This design was run with modified .lib files in place of the original ASAP7 PDK's. Gate delays, capacitances and power were changed (see the excerpt below), so these are not the results of the original ASAP7. The PDK's .lef, .gds and wire RC files are unchanged.

File: src/rtl/imem_arb_pkg.sv
// Shared types and constants for the two-client internal-memory arbiter.
// Optional build macro used by the top level: IMEM_ARB_STATS_EN.
package imem_arb_pkg;

    localparam logic       CMD_READ  = 1'b1;
    localparam logic       CMD_WRITE = 1'b0;
    localparam logic       CLIENT_A  = 1'b0;
    localparam logic       CLIENT_B  = 1'b1;
    localparam logic [7:0] BE_NONE   = 8'hFF;

    typedef struct packed {
        logic        cmd;
        logic [15:0] addr;
        logic [7:0]  be;
        logic [63:0] data;
    } imem_req_t;

    // Reads never write, so they go out with every byte disabled (active-low).
    function automatic logic [7:0] issue_be(input imem_req_t req);
        return (req.cmd == CMD_READ) ? BE_NONE : req.be;
    endfunction

endpackage

File: src/rtl/imem_req_buffer.sv
// One-entry request holding register for a single arbiter client.
// Load wins over drain so a granted entry can be refilled at the same edge.
module imem_req_buffer
    import imem_arb_pkg::*;
#(
    parameter int TagWidth = 20
) (
    input  logic                CLK,
    input  logic                RESETn,
    input  logic                i_load,
    input  logic                i_drain,
    input  logic                i_cmd,
    input  logic [15:0]         i_addr,
    input  logic [7:0]          i_be,
    input  logic [63:0]         i_data,
    input  logic [TagWidth-1:0] i_tag,
    output logic                o_valid,
    output logic                o_cmd,
    output logic [15:0]         o_addr,
    output logic [7:0]          o_be,
    output logic [63:0]         o_data,
    output logic [TagWidth-1:0] o_tag
);

    logic                r_valid;
    imem_req_t           r_req;
    logic [TagWidth-1:0] r_tag;

    // Occupancy: set on load, cleared when drained without a refill.
    always_ff @(posedge CLK or negedge RESETn) begin
        if (!RESETn) begin
            r_valid <= 1'b0;
        end else if (i_load) begin
            r_valid <= 1'b1;
        end else if (i_drain) begin
            r_valid <= 1'b0;
        end
    end

    // Payload capture on every accepted request.
    always_ff @(posedge CLK or negedge RESETn) begin
        if (!RESETn) begin
            r_req <= '0;
            r_tag <= '0;
        end else if (i_load) begin
            r_req <= '{cmd: i_cmd, addr: i_addr, be: i_be, data: i_data};
            r_tag <= i_tag;
        end
    end

    assign o_valid = r_valid;
    assign o_cmd   = r_req.cmd;
    assign o_addr  = r_req.addr;
    assign o_be    = r_req.be;
    assign o_data  = r_req.data;
    assign o_tag   = r_tag;

endmodule

File: src/rtl/imem_port_arbiter.sv
// Two-client round-robin front end for the 64-bit internal memory port.
// Client ID travels in the MSB of the memory tag and steers read responses.
// Build macro IMEM_ARB_STATS_EN adds GRANTA/GRANTB/CONFLICTS counters.
module imem_port_arbiter
    import imem_arb_pkg::*;
#(
    parameter int TagWidth = 20
) (
    input  logic                CLK,
    input  logic                RESETn,
    input  logic                AACT,
    input  logic                ACMD,
    input  logic [15:0]         AADDR,
    input  logic [7:0]          ABE,
    input  logic [63:0]         ADI,
    input  logic [TagWidth-1:0] ATAG,
    output logic                ANEXT,
    output logic                ADRDY,
    output logic [63:0]         ADO,
    output logic [TagWidth-1:0] ATO,
    input  logic                BACT,
    input  logic                BCMD,
    input  logic [15:0]         BADDR,
    input  logic [7:0]          BBE,
    input  logic [63:0]         BDI,
    input  logic [TagWidth-1:0] BTAG,
    output logic                BNEXT,
    output logic                BDRDY,
    output logic [63:0]         BDO,
    output logic [TagWidth-1:0] BTO,
    output logic                MACT,
    output logic                MCMD,
    output logic [15:0]         MADDR,
    output logic [7:0]          MBE,
    output logic [63:0]         MDI,
    output logic [TagWidth:0]   MTI,
    input  logic                MDRDY,
    input  logic [63:0]         MDO,
    input  logic [TagWidth:0]   MTO
`ifdef IMEM_ARB_STATS_EN
    ,
    output logic [31:0]         GRANTA,
    output logic [31:0]         GRANTB,
    output logic [31:0]         CONFLICTS
`endif
);

    logic                w_valid_a, w_valid_b;
    logic                w_cmd_a, w_cmd_b;
    logic [15:0]         w_addr_a, w_addr_b;
    logic [7:0]          w_be_a, w_be_b;
    logic [63:0]         w_data_a, w_data_b;
    logic [TagWidth-1:0] w_tag_a, w_tag_b;
    imem_req_t           w_req_a, w_req_b;

    logic                w_grant_a, w_grant_b, w_grant_any, w_conflict;
    logic                w_load_a, w_load_b;
    imem_req_t           w_sel_req;
    logic [TagWidth-1:0] w_sel_tag;
    logic                w_sel_id;
    logic                w_rsp_valid, w_rsp_a, w_rsp_b;

    logic                r_ptr;
    logic                r_flush;
    logic                r_mact, r_mcmd;
    logic [15:0]         r_maddr;
    logic [7:0]          r_mbe;
    logic [63:0]         r_mdi;
    logic [TagWidth:0]   r_mti;
    logic                r_adrdy, r_bdrdy;
    logic [63:0]         r_ado, r_bdo;
    logic [TagWidth-1:0] r_ato, r_bto;

    imem_req_buffer #(.TagWidth(TagWidth)) u_buf_a (
        .CLK     (CLK),
        .RESETn  (RESETn),
        .i_load  (w_load_a),
        .i_drain (w_grant_a),
        .i_cmd   (ACMD),
        .i_addr  (AADDR),
        .i_be    (ABE),
        .i_data  (ADI),
        .i_tag   (ATAG),
        .o_valid (w_valid_a),
        .o_cmd   (w_cmd_a),
        .o_addr  (w_addr_a),
        .o_be    (w_be_a),
        .o_data  (w_data_a),
        .o_tag   (w_tag_a)
    );

    imem_req_buffer #(.TagWidth(TagWidth)) u_buf_b (
        .CLK     (CLK),
        .RESETn  (RESETn),
        .i_load  (w_load_b),
        .i_drain (w_grant_b),
        .i_cmd   (BCMD),
        .i_addr  (BADDR),
        .i_be    (BBE),
        .i_data  (BDI),
        .i_tag   (BTAG),
        .o_valid (w_valid_b),
        .o_cmd   (w_cmd_b),
        .o_addr  (w_addr_b),
        .o_be    (w_be_b),
        .o_data  (w_data_b),
        .o_tag   (w_tag_b)
    );

    assign w_req_a = '{cmd: w_cmd_a, addr: w_addr_a, be: w_be_a, data: w_data_a};
    assign w_req_b = '{cmd: w_cmd_b, addr: w_addr_b, be: w_be_b, data: w_data_b};

    // Round-robin grant: the pointer only matters when both buffers hold a request.
    assign w_conflict  = w_valid_a & w_valid_b;
    assign w_grant_a   = w_valid_a & (~w_valid_b | (r_ptr == CLIENT_A));
    assign w_grant_b   = w_valid_b & (~w_valid_a | (r_ptr == CLIENT_B));
    assign w_grant_any = w_grant_a | w_grant_b;

    // Valid/ready handshake: a request transfers on any rising edge where
    // xACT and xNEXT are both high; xNEXT depends only on buffer state.
    assign ANEXT    = ~w_valid_a | w_grant_a;
    assign BNEXT    = ~w_valid_b | w_grant_b;
    assign w_load_a = AACT & ANEXT;
    assign w_load_b = BACT & BNEXT;

    // Select the granted buffer's request for the issue register.
    always_comb begin
        w_sel_req = w_req_a;
        w_sel_tag = w_tag_a;
        w_sel_id  = CLIENT_A;
        if (w_grant_b) begin
            w_sel_req = w_req_b;
            w_sel_tag = w_tag_b;
            w_sel_id  = CLIENT_B;
        end
    end

    // Pointer hands priority to the loser after every conflict.
    always_ff @(posedge CLK or negedge RESETn) begin
        if (!RESETn) begin
            r_ptr <= CLIENT_A;
        end else if (w_conflict) begin
            r_ptr <= ~r_ptr;
        end
    end

    // Issue register: one-cycle strobe per grant; address/data hold when idle.
    always_ff @(posedge CLK or negedge RESETn) begin
        if (!RESETn) begin
            r_mact  <= 1'b0;
            r_mcmd  <= 1'b0;
            r_maddr <= '0;
            r_mbe   <= BE_NONE;
            r_mdi   <= '0;
            r_mti   <= '0;
        end else begin
            r_mact <= w_grant_any;
            if (w_grant_any) begin
                r_mcmd  <= w_sel_req.cmd;
                r_maddr <= w_sel_req.addr;
                r_mbe   <= issue_be(w_sel_req);
                r_mdi   <= w_sel_req.data;
                r_mti   <= {w_sel_id, w_sel_tag};
            end
        end
    end

    // The memory is not reset, so its first post-reset MDRDY is untrusted.
    always_ff @(posedge CLK or negedge RESETn) begin
        if (!RESETn) begin
            r_flush <= 1'b1;
        end else begin
            r_flush <= 1'b0;
        end
    end

    assign w_rsp_valid = MDRDY & ~r_flush;
    assign w_rsp_a     = w_rsp_valid & (MTO[TagWidth] == CLIENT_A);
    assign w_rsp_b     = w_rsp_valid & (MTO[TagWidth] == CLIENT_B);

    // Response routing: strobe for one cycle, data/tag hold between responses.
    always_ff @(posedge CLK or negedge RESETn) begin
        if (!RESETn) begin
            r_adrdy <= 1'b0;
            r_bdrdy <= 1'b0;
            r_ado   <= '0;
            r_bdo   <= '0;
            r_ato   <= '0;
            r_bto   <= '0;
        end else begin
            r_adrdy <= w_rsp_a;
            r_bdrdy <= w_rsp_b;
            if (w_rsp_a) begin
                r_ado <= MDO;
                r_ato <= MTO[TagWidth-1:0];
            end
            if (w_rsp_b) begin
                r_bdo <= MDO;
                r_bto <= MTO[TagWidth-1:0];
            end
        end
    end

    assign MACT  = r_mact;
    assign MCMD  = r_mcmd;
    assign MADDR = r_maddr;
    assign MBE   = r_mbe;
    assign MDI   = r_mdi;
    assign MTI   = r_mti;
    assign ADRDY = r_adrdy;
    assign ADO   = r_ado;
    assign ATO   = r_ato;
    assign BDRDY = r_bdrdy;
    assign BDO   = r_bdo;
    assign BTO   = r_bto;

`ifdef IMEM_ARB_STATS_EN
    logic [31:0] r_granta, r_grantb, r_conflicts;

    // Free-running wrap-around grant and conflict counters.
    always_ff @(posedge CLK or negedge RESETn) begin
        if (!RESETn) begin
            r_granta    <= '0;
            r_grantb    <= '0;
            r_conflicts <= '0;
        end else begin
            if (w_grant_a)  r_granta    <= r_granta + 32'd1;
            if (w_grant_b)  r_grantb    <= r_grantb + 32'd1;
            if (w_conflict) r_conflicts <= r_conflicts + 32'd1;
        end
    end

    assign GRANTA    = r_granta;
    assign GRANTB    = r_grantb;
    assign CONFLICTS = r_conflicts;
`endif

endmodule

File: config.mk
export PLATFORM = asap7
export DESIGN_NAME = imem_port_arbiter
export DESIGN_NICKNAME = d
export VERILOG_FILES = /design/src/rtl/imem_arb_pkg.sv /design/src/rtl/imem_req_buffer.sv /design/src/rtl/imem_port_arbiter.sv
export SDC_FILE = /design/constraint.sdc
export NUM_CORES = 1
export LEC_CHECK = 0
export ABC_AREA = 1
export BC_NLDM_LIB_FILES = /design/modified/asap7sc7p5t_AO_RVT_FF_nldm_211120.lib /design/modified/asap7sc7p5t_INVBUF_RVT_FF_nldm_220122.lib /design/modified/asap7sc7p5t_OA_RVT_FF_nldm_211120.lib /design/modified/asap7sc7p5t_SIMPLE_RVT_FF_nldm_211120.lib /design/modified/asap7sc7p5t_SEQ_RVT_FF_nldm_220123.lib
export BUFFER_PORTS_ARGS = -buffer_cell BUFx3_ASAP7_75t_R
export CAP_MARGIN = 20
export CORE_MARGIN = 2.5
export CORE_UTILIZATION = 55
export CORNER = BC
export CTS_BUF_LIST = BUFx4_ASAP7_75t_R BUFx8_ASAP7_75t_R BUFx16f_ASAP7_75t_R
export DETAILED_ROUTE_END_ITERATION = 7
export PLACE_DENSITY = 0.81
export SYNTH_ARGS = -nofsm -noshare
export SYNTH_HDL_FRONTEND = slang
export SYNTH_SLANG_ARGS = --single-unit
File: constraint.sdc
# times in ps, capacitances in fF
create_clock -name CLK -period 490 [get_ports CLK]
set_input_delay 49 -clock CLK [delete_from_list [all_inputs] [get_ports CLK]]
set_output_delay 49 -clock CLK [all_outputs]
set_load 2 [all_outputs]
File: asap7_excerpts/config.mk
# Some lines of asap7/config.mk
# The design's config.mk overrides what is set with ?=.
export DONT_USE_CELLS          = *x1p*_ASAP7* *xp*_ASAP7*
export DONT_USE_CELLS          += SDF* ICG*
export MIN_ROUTING_LAYER       ?= M2
export MIN_CLK_ROUTING_LAYER   ?= M4
export MAX_ROUTING_LAYER       ?= M7
File: asap7_excerpts/tech.lef
# Some lines of asap7/lef/asap7_tech_1x_201209.lef
LAYER M1
  TYPE ROUTING ;
  DIRECTION VERTICAL ;
  PITCH 0.036 ;
  WIDTH 0.018 ;
END M1
LAYER M2
  TYPE ROUTING ;
  DIRECTION HORIZONTAL ;
  WIDTH 0.018 ;
  PITCH 0.045 0.036 ;
END M2
LAYER M3
  TYPE ROUTING ;
  DIRECTION VERTICAL ;
  PITCH 0.036 ;
  WIDTH 0.018 ;
END M3
LAYER M4
  TYPE ROUTING ;
  DIRECTION HORIZONTAL ;
  PITCH 0.048 ;
  WIDTH 0.024 ;
END M4
LAYER M5
  TYPE ROUTING ;
  DIRECTION VERTICAL ;
  PITCH 0.048 ;
  WIDTH 0.024 ;
END M5
LAYER M6
  TYPE ROUTING ;
  DIRECTION HORIZONTAL ;
  PITCH 0.064 ;
  WIDTH 0.032 ;
END M6
LAYER M7
  TYPE ROUTING ;
  DIRECTION VERTICAL ;
  PITCH 0.064 ;
  WIDTH 0.032 ;
  TYPE ROUTING ;
  DIRECTION VERTICAL ;
END M7
# Some lines of asap7/lef/asap7sc7p5t_28_R_1x_220121a.lef
SITE asap7sc7p5t
  CLASS CORE ;
  SIZE 0.054 BY 0.270 ;
END asap7sc7p5t
File: asap7_excerpts/setRC.tcl
# Some lines of asap7/setRC.tcl
# kohm/um and fF/um, for estimates until the routed wires are extracted.
set_layer_rc -layer M2 -resistance 4.62311E-02 -capacitance 1.84542E-01
set_layer_rc -layer M3 -resistance 3.63251E-02 -capacitance 1.53955E-01
set_layer_rc -layer M4 -resistance 2.03083E-02 -capacitance 1.89434E-01
set_layer_rc -layer M5 -resistance 1.93005E-02 -capacitance 1.71593E-01
set_layer_rc -layer M6 -resistance 1.18619E-02 -capacitance 1.76146E-01
set_layer_rc -layer M7 -resistance 1.25311E-02 -capacitance 1.47030E-01
set_wire_rc -signal -resistance 3.23151E-02 -capacitance 1.73323E-01
set_wire_rc -clock -resistance 5.13971E-02 -capacitance 1.44549E-01
File: asap7_excerpts/modified/cells.lib
/* modified .lib (not the original values) */
/* Excerpt of the modified library that the flow read. It holds, for a selection of cell families,
   the type with the most instances after synthesis (run 1). It also covers part of the worst setup
   path after synthesis (run 1). Delay tables are given for some arcs of that path, cut to the rows
   and columns near its slews and loads. Further tables are examples, with their first few index
   points only. All files have the units and conditions of the first. Other cells, attributes and
   tables are omitted. */
/* /design/modified/asap7sc7p5t_AO_RVT_FF_nldm_211120.lib (modified) */
library (asap7sc7p5t_AO_RVT_FF_nldm_211120) {
  delay_model : table_lookup;
  capacitive_load_unit (1,ff);
  leakage_power_unit : "1pW";
  time_unit : "1ps";
  voltage_unit : "1V";
  nom_voltage : 0.77;
  lu_table_template (delay_template_7x7_x1) {
    variable_1 : input_net_transition;
    variable_2 : total_output_net_capacitance;
  }
  power_lut_template (power_template_7x7_x1) {
    variable_1 : input_transition_time;
    variable_2 : total_output_net_capacitance;
  }
  cell (AOI21x1_ASAP7_75t_R) {
    area : 0.11664;
    leakage_power () {
      value : 51.7073;
    }
    pin (Y) {
      direction : output;
      function : "(!A1 * !B) + (!A2 * !B)";
      timing () {
        related_pin : "A2";
        timing_sense : negative_unate;
        timing_type : combinational;
        cell_rise (delay_template_7x7_x1) {
          index_1 ("5, 10, 20");
          index_2 ("0.36, 0.72");
          values ( \
            "8.2738, 9.46994", \
            "9.70694, 10.9693", \
            "11.7437, 13.2306" \
          );
        }
      }
      internal_power () {
        related_pin : "B";
        when : "(!A1 * !A2)";
        rise_power (power_template_7x7_x1) {
          index_1 ("5, 10, 20");
          index_2 ("0.36, 0.72, 1.44");
          values ( \
            "0.3248, 0.329582, 0.334552", \
            "0.319334, 0.321987, 0.326667", \
            "0.323579, 0.324528, 0.326231" \
          );
        }
      }
    }
    pin (A1) {
      direction : input;
      capacitance : 1.1654;
      rise_capacitance : 1.14988;
      fall_capacitance : 1.1654;
    }
    pin (A2) {
      direction : input;
      capacitance : 1.02438;
      rise_capacitance : 1.02351;
      fall_capacitance : 1.02438;
    }
    pin (B) {
      direction : input;
      capacitance : 1.16712;
      rise_capacitance : 1.16712;
      fall_capacitance : 1.16478;
    }
  }
}
/* /design/modified/asap7sc7p5t_INVBUF_RVT_FF_nldm_220122.lib (modified) */
library (asap7sc7p5t_INVBUF_RVT_FF_nldm_211120) {
  lu_table_template (delay_template_7x7_x1) {
    variable_1 : input_net_transition;
    variable_2 : total_output_net_capacitance;
  }
  cell (BUFx2_ASAP7_75t_R) {
    area : 0.0729;
    leakage_power () {
      value : 86.9786;
    }
    pin (Y) {
      direction : output;
      function : "A";
    }
    pin (A) {
      direction : input;
      capacitance : 0.588583;
      rise_capacitance : 0.588583;
      fall_capacitance : 0.58824;
    }
  }
  cell (BUFx6f_ASAP7_75t_R) {
    area : 0.1458;
    pin (Y) {
      direction : output;
      function : "A";
      timing () {
        related_pin : "A";
        timing_sense : positive_unate;
        timing_type : combinational;
        cell_fall (delay_template_7x7_x1) {
          index_1 ("10, 20, 40");
          index_2 ("2.88, 5.76, 11.52, 23.04");
          values ( \
            "18.9784, 21.2774, 25.1979, 32.0879", \
            "23.3457, 25.6803, 29.5289, 36.415", \
            "29.6137, 32.0778, 36.1049, 43.1396" \
          );
        }
      }
    }
    pin (A) {
      direction : input;
      capacitance : 1.35982;
      rise_capacitance : 1.35982;
      fall_capacitance : 1.35621;
    }
  }
  cell (INVx1_ASAP7_75t_R) {
    area : 0.04374;
    leakage_power () {
      value : 34.5732;
    }
    pin (Y) {
      direction : output;
      function : "!A";
      timing () {
        related_pin : "A";
        timing_sense : negative_unate;
        timing_type : combinational;
        cell_rise (delay_template_7x7_x1) {
          index_1 ("10, 20, 40, 80");
          index_2 ("0.72, 1.44, 2.88, 5.76");
          values ( \
            "6.54694, 8.68469, 12.4623, 19.9859", \
            "8.59948, 11.4391, 15.9136, 23.4411", \
            "11.4668, 15.2323, 21.2263, 30.3025", \
            "15.4122, 20.5823, 28.5724, 40.7913" \
          );
        }
      }
    }
    pin (A) {
      direction : input;
      capacitance : 0.711065;
      rise_capacitance : 0.711025;
      fall_capacitance : 0.711065;
    }
  }
}
/* /design/modified/asap7sc7p5t_OA_RVT_FF_nldm_211120.lib (modified) */
library (asap7sc7p5t_OA_RVT_FF_nldm_211120) {
  lu_table_template (delay_template_7x7_x1) {
    variable_1 : input_net_transition;
    variable_2 : total_output_net_capacitance;
  }
  cell (OA21x2_ASAP7_75t_R) {
    area : 0.10206;
    leakage_power () {
      value : 106.554;
    }
    pin (Y) {
      direction : output;
      function : "(A1 * B) + (A2 * B)";
      timing () {
        related_pin : "A1";
        timing_sense : positive_unate;
        timing_type : combinational;
        cell_rise (delay_template_7x7_x1) {
          index_1 ("5, 10");
          index_2 ("1.44, 2.88");
          values ( \
            "23.9858, 27.8666", \
            "26.227, 30.1088" \
          );
        }
      }
    }
    pin (A1) {
      direction : input;
      capacitance : 0.686376;
      rise_capacitance : 0.677233;
      fall_capacitance : 0.686376;
    }
    pin (A2) {
      direction : input;
      capacitance : 0.719824;
      rise_capacitance : 0.719824;
      fall_capacitance : 0.719747;
    }
    pin (B) {
      direction : input;
      capacitance : 0.706316;
      rise_capacitance : 0.706316;
      fall_capacitance : 0.69847;
    }
  }
}
/* /design/modified/asap7sc7p5t_SIMPLE_RVT_FF_nldm_211120.lib (modified) */
library (asap7sc7p5t_SIMPLE_RVT_FF_nldm_250407) {
  lu_table_template (delay_template_7x7) {
    variable_1 : input_net_transition;
    variable_2 : total_output_net_capacitance;
  }
  power_lut_template (power_template_7x7) {
    variable_1 : input_transition_time;
    variable_2 : total_output_net_capacitance;
  }
  cell (AND3x1_ASAP7_75t_R) {
    area : 0.08748;
    cell_leakage_power : 63.1927;
    leakage_power () {
      value : 63.1927;
    }
    pin (Y) {
      direction : output;
      function : "(A * B * C)";
      timing () {
        related_pin : "A";
        timing_sense : positive_unate;
        timing_type : combinational;
        cell_rise (delay_template_7x7) {
          index_1 ("5, 10, 20");
          index_2 ("0.72, 1.44");
          values ( \
            "16.9965, 19.7588", \
            "18.3515, 21.0985", \
            "21.0374, 23.7988" \
          );
        }
      }
    }
    pin (A) {
      direction : input;
      capacitance : 0.555324;
      rise_capacitance : 0.554559;
      fall_capacitance : 0.555324;
    }
    pin (B) {
      direction : input;
      capacitance : 0.52058;
      rise_capacitance : 0.52058;
      fall_capacitance : 0.511085;
    }
    pin (C) {
      direction : input;
      capacitance : 0.548604;
      rise_capacitance : 0.548604;
      fall_capacitance : 0.538456;
    }
  }
  cell (NOR2x1_ASAP7_75t_R) {
    area : 0.08748;
    cell_leakage_power : 33.9459;
    leakage_power () {
      value : 33.9459;
    }
    pin (Y) {
      direction : output;
      function : "(!A * !B)";
      timing () {
        related_pin : "B";
        timing_sense : negative_unate;
        timing_type : combinational;
        cell_fall (delay_template_7x7) {
          index_1 ("5, 10, 20, 40");
          index_2 ("0.72, 1.44");
          values ( \
            "5.87988, 7.73974", \
            "7.23561, 9.25377", \
            "8.9865, 11.655", \
            "11.3385, 14.8072" \
          );
        }
      }
      internal_power () {
        related_pin : "B";
        rise_power (power_template_7x7) {
          index_1 ("5, 10");
          index_2 ("0.72, 1.44");
          values ( \
            "0.641055, 0.65587", \
            "0.624583, 0.636869" \
          );
        }
      }
    }
    pin (A) {
      direction : input;
      capacitance : 0.882446;
      rise_capacitance : 0.852728;
      fall_capacitance : 0.882446;
    }
    pin (B) {
      direction : input;
      capacitance : 0.894394;
      rise_capacitance : 0.894394;
      fall_capacitance : 0.892806;
    }
  }
  cell (TIEHIx1_ASAP7_75t_R) {
    area : 0.04374;
    cell_leakage_power : 0.838901;
    leakage_power () {
      value : 0.838901;
    }
    pin (H) {
      direction : output;
      function : "1";
    }
  }
  cell (XOR2x2_ASAP7_75t_R) {
    area : 0.16038;
    cell_leakage_power : 86.746;
    leakage_power () {
      value : 86.746;
    }
    pin (Y) {
      direction : output;
      function : "(A * !B) + (!A * B)";
      timing () {
        related_pin : "A";
        timing_sense : non_unate;
        timing_type : combinational;
        cell_rise (delay_template_7x7) {
          index_1 ("5, 10");
          index_2 ("1.44, 2.88");
          values ( \
            "23.9403, 26.6197", \
            "25.461, 28.1447" \
          );
        }
      }
    }
    pin (A) {
      direction : input;
      capacitance : 1.0257;
      rise_capacitance : 0.946281;
      fall_capacitance : 1.0257;
    }
    pin (B) {
      direction : input;
      capacitance : 1.11419;
      rise_capacitance : 1.11419;
      fall_capacitance : 1.10746;
    }
  }
}
/* /design/modified/asap7sc7p5t_SEQ_RVT_FF_nldm_220123.lib (modified) */
library (asap7sc7p5t_SEQ_RVT_FF_nldm_220123) {
  lu_table_template (delay_template_7x7) {
    variable_1 : input_net_transition;
    variable_2 : total_output_net_capacitance;
  }
  power_lut_template (passive_power_template_7x1) {
    variable_1 : input_transition_time;
  }
  cell (DFFASRHQNx1_ASAP7_75t_R) {
    area : 0.37908;
    leakage_power () {
      value : 181.137;
    }
    pin (QN) {
      direction : output;
      function : "IQN";
      timing () {
        related_pin : "CLK";
        timing_sense : non_unate;
        timing_type : rising_edge;
        cell_fall (delay_template_7x7) {
          index_1 ("5, 10, 20");
          index_2 ("1.44, 2.88");
          values ( \
            "40.8451, 47.2242", \
            "42.3977, 48.7774", \
            "45.2216, 51.6101" \
          );
        }
      }
    }
    pin (CLK) {
      direction : input;
      capacitance : 0.392459;
      rise_capacitance : 0.392459;
      fall_capacitance : 0.392307;
      internal_power () {
        when : "(!D * !RESETN * !SETN * !QN)";
        rise_power (passive_power_template_7x1) {
          index_1 ("5, 10, 20");
          values ( \
            "0.284325, 0.280211, 0.276226" \
          );
        }
      }
    }
    pin (D) {
      direction : input;
      capacitance : 0.486275;
      rise_capacitance : 0.486275;
      fall_capacitance : 0.483999;
    }
    pin (RESETN) {
      direction : input;
      capacitance : 0.626269;
      rise_capacitance : 0.626269;
      fall_capacitance : 0.624236;
    }
    pin (SETN) {
      direction : input;
      capacitance : 0.908279;
      rise_capacitance : 0.906446;
      fall_capacitance : 0.908279;
    }
    ff (IQN,IQNN) {
      clear : "!SETN";
      clocked_on : "CLK";
      next_state : "!D";
      preset : "!RESETN";
    }
  }
}
# results with the modified .lib
After elaboration in Yosys (flattened, before gate mapping)
Cells that the tools add are included.
Storage, ports and cells
  flip-flop bits (word level): 503
  bits in latches: 0
  RAM bits: 0
  ROM bits: 0
  bits of input ports: 308
  output and inout port bits: 283
  logic and storage cells: 54
  memories: 0
Operators by class
  $add $sub $neg: 0
  multipliers: 0
  div/mod/pow operators: 0
  order comparisons: 0
  equality and inequality tests: 0
  shifts and indexed selects: 0
  multiplexer cells: 8
  bitwise gates (word level): 18
  reductions and logical operators: 2
Operator list (count)
  $mux W89: 1
  $mux W20: 1
  $and A1 B1 Y1: 8
  $mux W8: 1
  $mux W1: 5
  $not A1 Y1: 5
  $or A1 B1 Y1: 5
  $reduce_bool A2 Y1: 2

Logic depth before layout (Yosys ltp)
Gate-level depths: netlist (run 1).
  depth after elaboration: 6
  depth in mapped cells: 8
  mapped depth without buffers: 6

Cells and area by module
Synthesis (run 1) repeated with hierarchy kept, for this count alone.
Second synthesis, totals
  cell total of the unflattened synthesis: 2815
  area, all modules: 376.514 um2
By module, submodules not included
  imem_port_arbiter: instances 1, cells each 1665, area each 215.901 um2, seq. area each 107.280 um2
  imem_req_buffer: instances 2, cells each 575, area each 80.307 um2, seq. area each 41.699 um2

Least setup slack after synthesis (run 1)
OpenSTA, ideal clock, no wires.
  path kind: reg2reg
  start: register u_buf_a.r_valid (netlist: u_buf_a.o_valid)
  end: register r_maddr[5] (netlist: MADDR[5])
  setup time: 15.4 ps
  arrival time: 186.8 ps
  data required time: 474.6 ps
  setup slack: 287.8 ps
  stages on the path, launching flop included: 9
  path buffers: 3
  period minus slack after synthesis: 202.2 ps
  cell sequence: DFFASRHQNx1 > INVx1 > AOI21x1 > BUFx6f > BUFx6f > BUFx6f > NOR2x1 > NOR2x1 > AOI21x1
On the way
  longest elaborated chain between the ends: 4
  elaborated cells on any way between the ends: 6
  those cells by class: mux: 1; bitwise: 5
Ends and longest elaborated chain
  from (decl): line imem_req_buffer.sv:25  | logic r_valid;
  from (signal assigned): line imem_req_buffer.sv:32  | r_valid <= 1'b0;
  from (signal assigned): line imem_req_buffer.sv:34  | r_valid <= 1'b1;
  from (signal assigned): line imem_req_buffer.sv:36  | r_valid <= 1'b0;
  $not A1 Y1: line imem_port_arbiter.sv:116  | assign w_grant_b = w_valid_b & (~w_valid_a | (r_ptr == CLIENT_B));
  $or A1 B1 Y1: line imem_port_arbiter.sv:116
  $and A1 B1 Y1: line imem_port_arbiter.sv:116
  $mux W89 or $or A1 B1 Y1 (tied branches): line imem_port_arbiter.sv:131, imem_port_arbiter.sv:117
  to (signal assigned): line imem_port_arbiter.sv:160  | r_maddr <= w_sel_req.addr;
  to (decl): line imem_port_arbiter.sv:66  | logic [15:0] r_maddr;
Parallel ways exist; a longest one is shown, timed or not.
A chain may end at the register's enable or synchronous reset.

Worst setup path in the final report (run 1)
  start: register u_buf_a.r_valid (netlist: u_buf_a.o_valid)
  end: register r_mdi[15] (netlist: MDI[15])
On the way
  longest elaborated chain between the ends: 4
  elaborated cells on any way between the ends: 6
  those cells by class: mux: 1; bitwise: 5
Ends and longest elaborated chain
  $not A1 Y1: line imem_port_arbiter.sv:116
  $or A1 B1 Y1: line imem_port_arbiter.sv:116
  $and A1 B1 Y1: line imem_port_arbiter.sv:116
  $mux W89 or $or A1 B1 Y1 (tied branches): line imem_port_arbiter.sv:131, imem_port_arbiter.sv:117
  to (signal assigned): line imem_port_arbiter.sv:162  | r_mdi <= w_sel_req.data;
  to (decl): line imem_port_arbiter.sv:68  | logic [63:0] r_mdi;
Parallel ways exist; a longest one is shown, timed or not.

Cells and area after synthesis (run 1), for the excerpt's cell types
Cells by type
  INVx1: count 829, area of all instances 36.260 um2
  NOR2x1: count 717, area of all instances 62.723 um2
  DFFASRHQNx1: count 503, area of all instances 190.677 um2
  AOI21x1: count 327, area of all instances 38.141 um2
  AND3x1: count 111, area of all instances 9.710 um2
  BUFx2: count 99, area of all instances 7.217 um2
  BUFx6f: count 14, area of all instances 2.041 um2
  XOR2x2: count 1, area of all instances 0.160 um2
  OA21x2: count 1, area of all instances 0.102 um2
  TIEHIx1: count 1, area of all instances 0.044 um2
  other types (8): count 207, area of all instances 18.429 um2
  total: count 2810, area of all instances 365.506 um2

Slew, load and delay along the worst setup path after synthesis (run 1)
OpenSTA, ideal clock, no wires.
Launch
  path kind: reg2reg
  launch clock arrival: 0.0 ps
Arc by arc
  DFFASRHQNx1: pins CLK to QN, transitions rise to fall, input transition 0.0 ps, fanout 4, output load 2.77 fF, cell delay 45.2 ps, output arrival 45.2 ps
  INVx1: pins A to Y, transitions fall to rise, input transition 26.5 ps, fanout 3, output load 2.55 fF, cell delay 16.5 ps, output arrival 61.7 ps
  AOI21x1: pins A2 to Y, transitions rise to fall, input transition 21.1 ps, fanout 2, output load 2.73 fF, cell delay 16.4 ps, output arrival 78.1 ps
  BUFx6f: pins A to Y, transitions fall to fall, input transition 25.4 ps, fanout 10, output load 6.65 fF, cell delay 28.0 ps, output arrival 106.1 ps
  BUFx6f: pins A to Y, transitions fall to fall, input transition 13.7 ps, fanout 10, output load 9.39 fF, cell delay 25.3 ps, output arrival 131.4 ps
  BUFx6f: pins A to Y, transitions fall to fall, input transition 16.3 ps, fanout 10, output load 8.93 fF, cell delay 26.2 ps, output arrival 157.6 ps
  NOR2x1: pins B to Y, transitions fall to rise, input transition 15.9 ps, fanout 1, output load 0.89 fF, cell delay 9.2 ps, output arrival 166.8 ps
  NOR2x1: pins B to Y, transitions rise to fall, input transition 11.7 ps, fanout 1, output load 1.02 fF, cell delay 8.4 ps, output arrival 175.2 ps
  AOI21x1: pins A2 to Y, transitions fall to rise, input transition 16.9 ps, fanout 1, output load 0.49 fF, cell delay 11.6 ps, output arrival 186.8 ps
End of the path
  arrival time: 186.8 ps
  data required time: 474.6 ps
  setup slack: 287.8 ps

# results with the modified .lib
==> impl_metrics.csv, run 1 <==
group,metric,value,unit
yosys,synth_area_leaders,"DFFASRHQNx1 (52%), NOR2x1 (17%), AOI21x1 (10%)",
yosys,synth_top_cell_area_share,0.522,
worst_setup_path,path_class,"flop to flop",
worst_setup_path,crit_chain,"INVx1, AOI21x1, BUFx6f, BUFx6f, NOR2x1, NOR2x1, AOI21x1",
die,rows,94,
yosys,synth_area_leader_cell,"DFFASRHQNx1",
global_routing,grt_pass1_wl,16.2,mm
worst_setup_path,path_delay_family,"buffers and inverters",
die,core,652,um2
die,ios,591,
yosys,synth_most_common_cell,"INVx1",
timing,hold_viol,0,
run,drv_cap,0,
routing,route.detailed.drc,0,
worst_setup_path,endpoint_kind,"flop",
yosys,async_reset_ff_frac,1.00,
clock_network,cts_inserted_buffers,25,
timing,period_needed,374,ps
die,die_area,947,um2
worst_setup_path,cp_data_arrival_time,463,ps
timing,rsz0062_at_grt,"false",
pwr,vdd_ir_drop_max,0.00495,V
routing,vias,32200,
pwr,finalPower,5960,uW
place,numPortBuffers,590,
yosys,yosys_warnings,1,
timing,timing.fmax,2670,MHz
yosys,netlist_area,366,um2
clock_network,htreeDepth,1,
yosys,syn_inst,2810,
routing,drt_iter0_markers,670,
outcome,status,"complete, but fails checks",
worst_setup_path,cp_slowest_cell,"DFFASRHQNx1",
clock_network,cts_tree,"built",
routing,wl_per_cell,2.35,um
yosys,seq_area_frac_synth,0.522,
timing,holdWs,2.94,ps
die,initial_core_util,0.560,
yosys,synth_common_cells,"INVx1 (829), NOR2x1 (717), DFFASRHQNx1 (503), AOI21x1 (327), AO21x1 (168)",
yosys,synth_cell_type_count,18,
yosys,ys.flop_type,"DFFASRHQNx1",
worst_setup_path,crit_path_start_kind,"flop",
timing,slew_viol_final,31,
finish,nNetsFinal,5135,
worst_setup_path,critPathMaxFanout,68,
clock_network,clock_sinks,503,
routing,wl,11.9,mm
global_routing,grt_pass1_vias,28500,
pwr,p_leak,0.223,uW
timing,setup_tns,0,ps
timing,skew,12.6,ps
yosys,ys_ff_latch,503,
routing,drtAntennaViolNets,0,
timing,setup_viol,0,
die,die_w,30.8,um
timing,slew_headroom,-0.0502,
worst_setup_path,max_stage_delay,57,ps
routing,drt_pass1_iterations,4,
clock_network,clockBufferDepth,3,
timing,period_share,0.764,
clock_network,clk_pin_slew,21,ps
yosys,syn_avg_cell_area,0.130,um2
finish,drive_gt1_frac,0.348,
worst_setup_path,required,578,ps
timing,worst_slew_pin_slew,336,ps
pwr,p_per_area,11400,nW/um2
finish,antennaDiodeCount,0,
clock_network,clk_latency,109,ps
place,place_congestion,0.573,
die,die_y,30.8,um
finish,area_delta_synth_final,42.8,%
outcome,failed_checks,"max-slew violations",
worst_setup_path,path_buf_inv,3,
clock_network,cts_root_buf,"BUFx8",
global_routing,gr-total-overflow,0,
global_routing,grt_max_degree,110,
min_path,hp-class,"primary input to flop",
global_routing,grt_usage,0.135,
place,hpwl,6.90,mm
routing,vias_per_cell,6.34,
[per-layer routing]
layer,vias up,global-route usage,wire [um]
M3,3178,0.294,6270
M1,11600,-,-
M6,0,0,13
M5,8,0.0474,776
M2,16900,0.267,3140
M4,545,0.0474,1740
M7,-,0,0
[cells in the final DEF (no fill, tap or decap)]
cell type | synthesis | final
NOR2x2 | 2 | 3
DFFASRHQNx1 | 503 | 503
CKINVDCx8 | 0 | 1
BUFx8 | 0 | 4
AND3x4 | 0 | 2
BUFx2 | 99 | 1007
BUFx4 | 0 | 3
AOI21x1 | 327 | 327
NOR3x2 | 1 | 1
BUFx16f | 0 | 24
NOR2x1 | 717 | 716
TIEHIx1 | 1 | 503
AND3x1 | 111 | 109
AO21x1 | 168 | 168
INVx4 | 0 | 1
BUFx6f | 14 | 22
TIELOx1 | 1 | 1
BUFx3 | 31 | 601
OA21x2 | 1 | 1
AND2x2 | 2 | 2
INVx3 | 0 | 4
BUFx12 | 0 | 1
XOR2x2 | 1 | 1
INVx1 | 829 | 831
NOR3x1 | 1 | 1
INVx2 | 1 | 7
[sequential cells by signal, indices dropped and copies added, names as in the netlist, 8 cells and up]
register and flops:
ADO 64, ATO 20, BDO 64, BTO 20
MADDR 16, MBE 8, MDI 64, MTI 21
u_buf_a.o_addr 16, u_buf_a.o_be 8, u_buf_a.o_data 64, u_buf_a.o_tag 20
u_buf_b.o_addr 16, u_buf_b.o_be 8, u_buf_b.o_data 64, u_buf_b.o_tag 20
[timing repair]
action	in CTS	in global routing
hold buffers	815	193
setup buffers	0	0
hold endpoints to repair	466	85
[stage by stage]
step	setup WS (ps)	instance area, um2	cells	utilization
finish	116	522	5080	0.800
global route	124	522	5080	0.800
CTS	175	508	4887	0.778
detailed placement	184	439	4028	0.672
global placement	182	439	4028	0.672
floorplan	288	387	3312	-
[worst paths after layout]
kind                                   start  cells past startpoint  slack [ps]               to
min                                   ABE[2]                      5           3  u_buf_a.o_be[2]
min reg2reg                u_buf_b.o_data[2]                      3          45           MDI[2]
max reg2reg                  u_buf_a.o_valid                      7         116          MDI[15]
max in group asynchronous             RESETn                      5         368          MDI[32]
min in group asynchronous             RESETn                      4           8           MBE[4]
max                          u_buf_a.o_valid                      7         116          MDI[15]
[layout make-up]
cell class / count / area (um2)
Tie cell: 504 / 22.0
Multi-Input combinational cell: 1331 / 127
Inverter: 830 / 36.3
Fill cell: 2439 / 130
Timing Repair Buffer: 1632 / 130
Tap cell: 236 / 6.88
Sequential cell: 503 / 191
Clock buffer: 30 / 8.53
Clock inverter: 14 / 1.12
[tightest hold or removal path, cell delays in order]
cell	delay, ps
BUFx2	16
BUFx3	18
BUFx2	18
INVx1	8
AOI21x1	10
[where the power goes]
part | leakage [uW] | internal, uW | switching, uW | total [uW]
Combinational | 0.157 | 1380 | 1390 | 2770
Sequential | 0.0572 | 1740 | 325 | 2070
Clock | 0.00916 | 633 | 481 | 1110
Total | 0.223 | 3760 | 2190 | 5960
[kinds of logic after synthesis]
| kind of cell | count (synthesis) | share of synthesized area |
|---|---|---|
| buffers and inverters | 974 | 0.132 |
| AND/OR/NAND/NOR | 834 | 0.201 |
| flip-flops | 503 | 0.522 |
| AO/OA/AOI/OAI | 496 | 0.145 |
| other | 2 | 0.000239 |
| XOR/XNOR | 1 | 0.000439 |
No activity file was read; power rests on OpenSTA's default activity.
==> run 2, diff against run 1 <==
Settings changed: CORE_UTILIZATION 55 to 51, PLACE_DENSITY 0.81 to 0.79.
Clock period 490 ps to 340 ps, I/O delays scaled along.
# results with the modified .lib
==> run 2 against run 1 <==
Compared with the run above: worst hold slack worse by 0.085 ps; setup slack worse by 80 ps; die area grew 6.5%; via count up 4.5%; the run now ends clean; critical path depth did not move; non-clock buffer count increased by 324; core utilization decreased by 2.7 points; largest power group unchanged; clock-buffer cell count stayed put; cell area rose by 4.7%; combinational power grew 58%; flip-flop and latch count unchanged.
==> impl_metrics.csv, run 2 (synthesized netlist as in run 1, its figures left out) <==
group,metric,value,unit
outcome,status,"finished, final reports clean",
finish,antennaDiodeCount,0,
worst_setup_path,endpoint_kind,"flop",
worst_setup_path,crit_chain,"NOR2x1, AND2x2, NOR2x2, BUFx6f, NOR2x1, AOI21x1, BUFx2",
timing,skew,11.7,ps
finish,final_util,0.773,
finish,fill_cells,2671,
global_routing,grt_max_degree,144,
worst_setup_path,path_delay_family,"simple AND/OR/NAND/NOR gates",
min_path,min_from,"MDO[8]",
routing,wirelength_m2,3.25,mm
clock_network,cts_resized,0,
pwr,power.share.clock,0.174,
worst_setup_path,cp_data_arrival_time,396,ps
global_routing,globalRoutem2Util,0.240,
worst_setup_path,path_class,"flop to flop",
routing,wl_m4,1.72,mm
finish,area_delta_synth_final,49.6,%
global_routing,use_m4,0.0469,
pwr,p_switching,3260,uW
finish,nNetsFinal,5459,
min_path,hp-class,"primary input to flop",
pwr,p_leak,0.239,uW
global_routing,grt_pass1_vias,28200,
pwr,p_seq_frac,0.335,
pwr,pwr-share-comb,0.491,
place,place_area,441,um2
timing,slew_headroom,0.112,
worst_setup_path,crit_start,"u_buf_b.o_valid",
die,rows,98,
timing,setup_viol,0,
finish,final_common_cell,"BUFx2",
die,initial_core_util,0.517,
die,ios,591,
routing,drt_pass1_iterations,4,
finish,finish.instance_area,547,um2
global_routing,busiest_layer,"M3",
worst_setup_path,max_stage_delay,58,ps
timing,setup_tns,0,ps
global_routing,gr-total-overflow,0,
die,die_w,31.8,um
pwr,vdd_ir_drop_max,0.00990,V
die,die_y,31.8,um
timing,hold_viol,0,
clock_network,clockBufferDepth,3,
routing,wl,12.4,mm
routing,drt_iter0_markers,609,
clock_network,clock_sinks,503,
pwr,switching_share,0.366,
die,core,707,um2
timing,period_needed,305,ps
die,die_area,1010,um2
place,numPortBuffers,590,
worst_setup_path,critPathMaxFanout,34,
routing,drtAntennaViolNets,0,
global_routing,grt_pass1_wl,15.8,mm
clock_network,clk_pin_slew,19,ps
clock_network,clk_latency,109,ps
timing,period_share,0.897,
timing,worst_slack,35.2,ps
worst_setup_path,required,431,ps
place,hpwl,6.95,mm
clock_network,cts_root_buf,"BUFx8",
routing,vias,33700,
pwr,intPower,5650,uW
global_routing,m3_usage,0.263,
clock_network,cts_setup_buffers,0,
pwr,p_per_area,16300,nW/um2
place,place_congestion,0.577,
worst_setup_path,reg2reg_from,"u_buf_b.o_valid",
timing,worst_slew_pin_slew,284,ps
routing,vias_per_cell,6.22,
worst_setup_path,path_buf_inv,2,
routing,m3_length,6.55,mm
run,drv_cap,0,
routing,wl_per_cell,2.29,um
clock_network,cts_tree,"built",
finish,final_cell_mix,"BUFx2 (1316), INVx1 (836), NOR2x1 (716)",
global_routing,grt_usage,0.123,
timing,timing.fmax,3280,MHz
worst_setup_path,cp_slowest_cell,"BUFx6f",
worst_setup_path,path_common_cell,"NOR2x1",
place,post-place-ws,72.7,ps
worst_setup_path,crit_path_start_kind,"flop",
timing,rsz0062_at_grt,"false",
clock_network,cts_inserted_buffers,25,
routing,route.detailed.drc,0,
timing,slew_viol_final,0,
clock_network,htreeDepth,1,
finish,drive_gt1_frac,0.388,
[run 2: cell types whose count changed in the layout (fill, tap and decap cells not counted), moves of 2 or more]
| cell | before | now |
|---|---|---|
| INVx3 | 4 | 2 |
| BUFx3 | 601 | 607 |
| BUFx4 | 3 | 5 |
| INVx1 | 831 | 836 |
| BUFx6f | 22 | 29 |
| BUFx24 | 0 | 2 |
| BUFx16f | 24 | 22 |
| BUFx2 | 1007 | 1316 |
[run 2: layer usage]
layer	vias up	share of wire
M3	3188	0.53
M6	0	0
M2	17600	0.26
M7	-	0
M4	579	0.14
M1	12300	-
M5	2	0.072
[run 2: what timing repair did]
item                                    CTS  global route
endpoints found under the setup margin    0             0
hold endpoints to repair                522           316
hold buffers                            822           495
[run 2: power by group through the flow]
stage	logic, uW	registers, uW	clock network (uW)
global placement	3480	2980	0
CTS	3980	2940	1540
finish	4370	2980	1550
floorplan	2340	2930	0
global route	4560	3010	1610
detailed placement	3510	2990	0
[run 2: area by class of cell]
cell class,count,area [um2],area share
Sequential cell,503,191,0.349
Timing Repair Buffer,1956,155,0.283
Multi-Input combinational cell,1331,127,0.232
Inverter,830,36.3,0.0665
Tie cell,504,22.0,0.0403
Clock buffer,30,8.09,0.0148
Tap cell,246,7.17,0.0131
Clock inverter,15,1.08,0.00197
[run 2: worst register-to-register path, stage by stage, from the launching register on]
cell	delay (ps)
DFFASRHQNx1	56
NOR2x1	18
AND2x2	25
NOR2x2	57
BUFx6f	62
NOR2x1	32
AOI21x1	16
BUFx2	24
[run 2: worst paths after layout]
check | end | slack, ps | depth (start not counted)
min | BDO[8] | 3 | 5
max in group asynchronous | MDI[36] | 203 | 5
min in group asynchronous | MBE[4] | 12 | 4
max | u_buf_b.o_data[45] | 35 | 7
max reg2reg | u_buf_b.o_data[45] | 35 | 7
min reg2reg | MDI[46] | 47 | 3
[run 2: stage by stage]
stage / total power, uW / instances / hold WS, ps
after CTS: 8470 / 4920 / -63.5
after global placement: 6460 / 4053 / 50.4
after detailed placement: 6500 / 4053 / 50.4
final: 8910 / 5415 / 2.85
after floorplan: 5270 / 3312 / 7.95
after global routing: 9180 / 5415 / -0.812
==> run 3, diff against run 2 <==
Settings changed: CORE_UTILIZATION 51 to 35, PLACE_DENSITY 0.79 to unset.
# results with the modified .lib
==> run 3 against run 2 <==
Compared with the run above: sequential power about the same; first-iteration DRC count is 0.49% lower; clock power increased by 12%; clock-buffer cell count is 1 higher; clock skew fell by 0.99 ps; worst hold slack gained 1.8 ps; fmax decreased by 9.2%; critical path type unchanged; critical endpoint is now u_buf_a.o_be[5]; largest power group unchanged.
==> impl_metrics.csv, run 3 (synthesized netlist as in run 1, its figures left out) <==
group,metric,value,unit
outcome,status,"finished, final reports clean",
pwr,p_leak,0.248,uW
place,hpwl,7.45,mm
die,rows,118,
clock_network,clk_latency,114,ps
finish,antennaDiodeCount,0,
timing,slew_headroom,0.220,
place,post-place-ws,87.9,ps
routing,wl_per_cell,2.00,um
die,die_w,37.3,um
routing,wl_m4,1.29,mm
place,place_congestion,0.560,
routing,drt_iter0_markers,606,
timing,period_needed,336,ps
global_routing,gr-total-overflow,0,
worst_setup_path,path_buf_inv,2,
global_routing,grt_max_degree,110,
clock_network,clk_pin_slew,22,ps
worst_setup_path,endpoint_kind,"flop",
clock_network,clock_sinks,503,
pwr,vdd_ir_drop_max,0.00880,V
timing,slew_viol_final,0,
run,drv_cap,0,
worst_setup_path,critPathMaxFanout,92,
clock_network,cts_inserted_buffers,27,
routing,drt_pass1_iterations,4,
clock_network,htreeDepth,1,
min_path,hp-class,"primary input to flop",
die,die_y,37.3,um
finish,final_cell_mix,"BUFx2 (1469), INVx1 (833), NOR2x1 (716)",
finish,final_common_cell,"BUFx2",
worst_setup_path,required,431,ps
worst_setup_path,crit_chain,"NOR2x1, AND2x2, NOR2x2, BUFx24, NOR2x1, AOI21x1, BUFx2",
routing,vias,32000,
routing,vias_per_cell,5.68,
worst_setup_path,path_common_cell,"NOR2x1",
die,ios,591,
routing,route.detailed.drc,0,
worst_setup_path,max_stage_delay,56,ps
die,initial_core_util,0.356,
clock_network,cts_tree,"built",
timing,hold_viol,0,
worst_setup_path,crit_path_start_kind,"flop",
finish,drive_gt1_frac,0.407,
timing,worst_slew_pin_slew,250,ps
global_routing,grt_pass1_wl,15.6,mm
routing,wl,11.2,mm
clock_network,cts_root_buf,"BUFx8",
clock_network,clockBufferDepth,3,
timing,period_share,0.987,
global_routing,grt_pass1_vias,26800,
routing,drtAntennaViolNets,0,
place,dp_cells,4104,
global_routing,grt_usage,0.0883,
finish,nNetsFinal,5615,
die,die_area,1390,um2
worst_setup_path,cp_slowest_cell,"DFFASRHQNx1",
timing,worst_slack,4.30,ps
timing,skew,10.7,ps
finish,area_delta_synth_final,53.5,%
place,numPortBuffers,590,
worst_setup_path,path_class,"flop to flop",
worst_setup_path,cp_data_arrival_time,427,ps
die,core,1030,um2
pwr,finalPower,9000,uW
finish,fin_cells,5624,
worst_setup_path,path_delay_family,"simple AND/OR/NAND/NOR gates",
timing,setup_viol,0,
routing,wirelength_m2,3.77,mm
timing,setup_tns,0,ps
routing,m3_length,5.54,mm
pwr,p_per_area,16000,nW/um2
timing,timing.fmax,2980,MHz
timing,rsz0062_at_grt,"false",
[run 3: cell count changes in the layout (fill, tap and decap cells not counted), sizes merged]
cell	delta
BUF	+155
INV	+4
[run 3: what timing repair did]
item	CTS	global route
setup buffers	0	0
hold buffers	834	636
hold endpoints to repair	529	596
[run 3: path summary, 6_finish.rpt]
kind / endpoint / slack [ps] / start / cells after the start
max: u_buf_a.o_be[5] / 4 / u_buf_b.o_valid / 7
min: u_buf_a.o_data[7] / 5 / ADI[7] / 7
max reg2reg: u_buf_a.o_be[5] / 4 / u_buf_b.o_valid / 7
min reg2reg: MDI[51] / 46 / u_buf_b.o_data[51] / 3
max in group asynchronous: MBE[7] / 206 / RESETn / 5
min in group asynchronous: u_buf_b.o_tag[5] / 16 / RESETn / 5
[run 3: per-stage QoR]
stage | area [um2] | util | hold WS, ps
final | 561 | 0.546 | 4.61
after global routing | 561 | 0.546 | -0.160
after CTS | 515 | 0.501 | -73.2
after detailed placement | 443 | 0.431 | 50.3
after global placement | 443 | 0.431 | 49.7
after floorplan | 387 | - | 7.95
[run 3: final cells by class]
cell class	count	area [um2]
Clock buffer	31	9.07
Clock inverter	19	1.59
Fill cell	5140	466
Inverter	830	36.3
Multi-Input combinational cell	1331	127
Sequential cell	503	191
Tap cell	296	8.63
Tie cell	504	22.0
Timing Repair Buffer	2110	166
[run 3: metal layers]
layer,vias up,track usage
M6,0,0
M1,12600,-
M2,17000,0.185
M4,471,0.0352
M7,-,0
M3,1948,0.177
M5,2,0.0360
[run 3: worst reg2reg max path, stage by stage, from the launching register on]
cell and delay (ps):
DFFASRHQNx1 56, NOR2x1 18, AND2x2 25, NOR2x2 20
BUFx24 45, NOR2x1 106, AOI21x1 18, BUFx2 28
[run 3: where the power goes]
part / switching [uW] / leakage, uW / internal, uW
sequential: 431 / 0.0572 / 2510
combinational: 2020 / 0.180 / 2310
clock: 733 / 0.0101 / 992
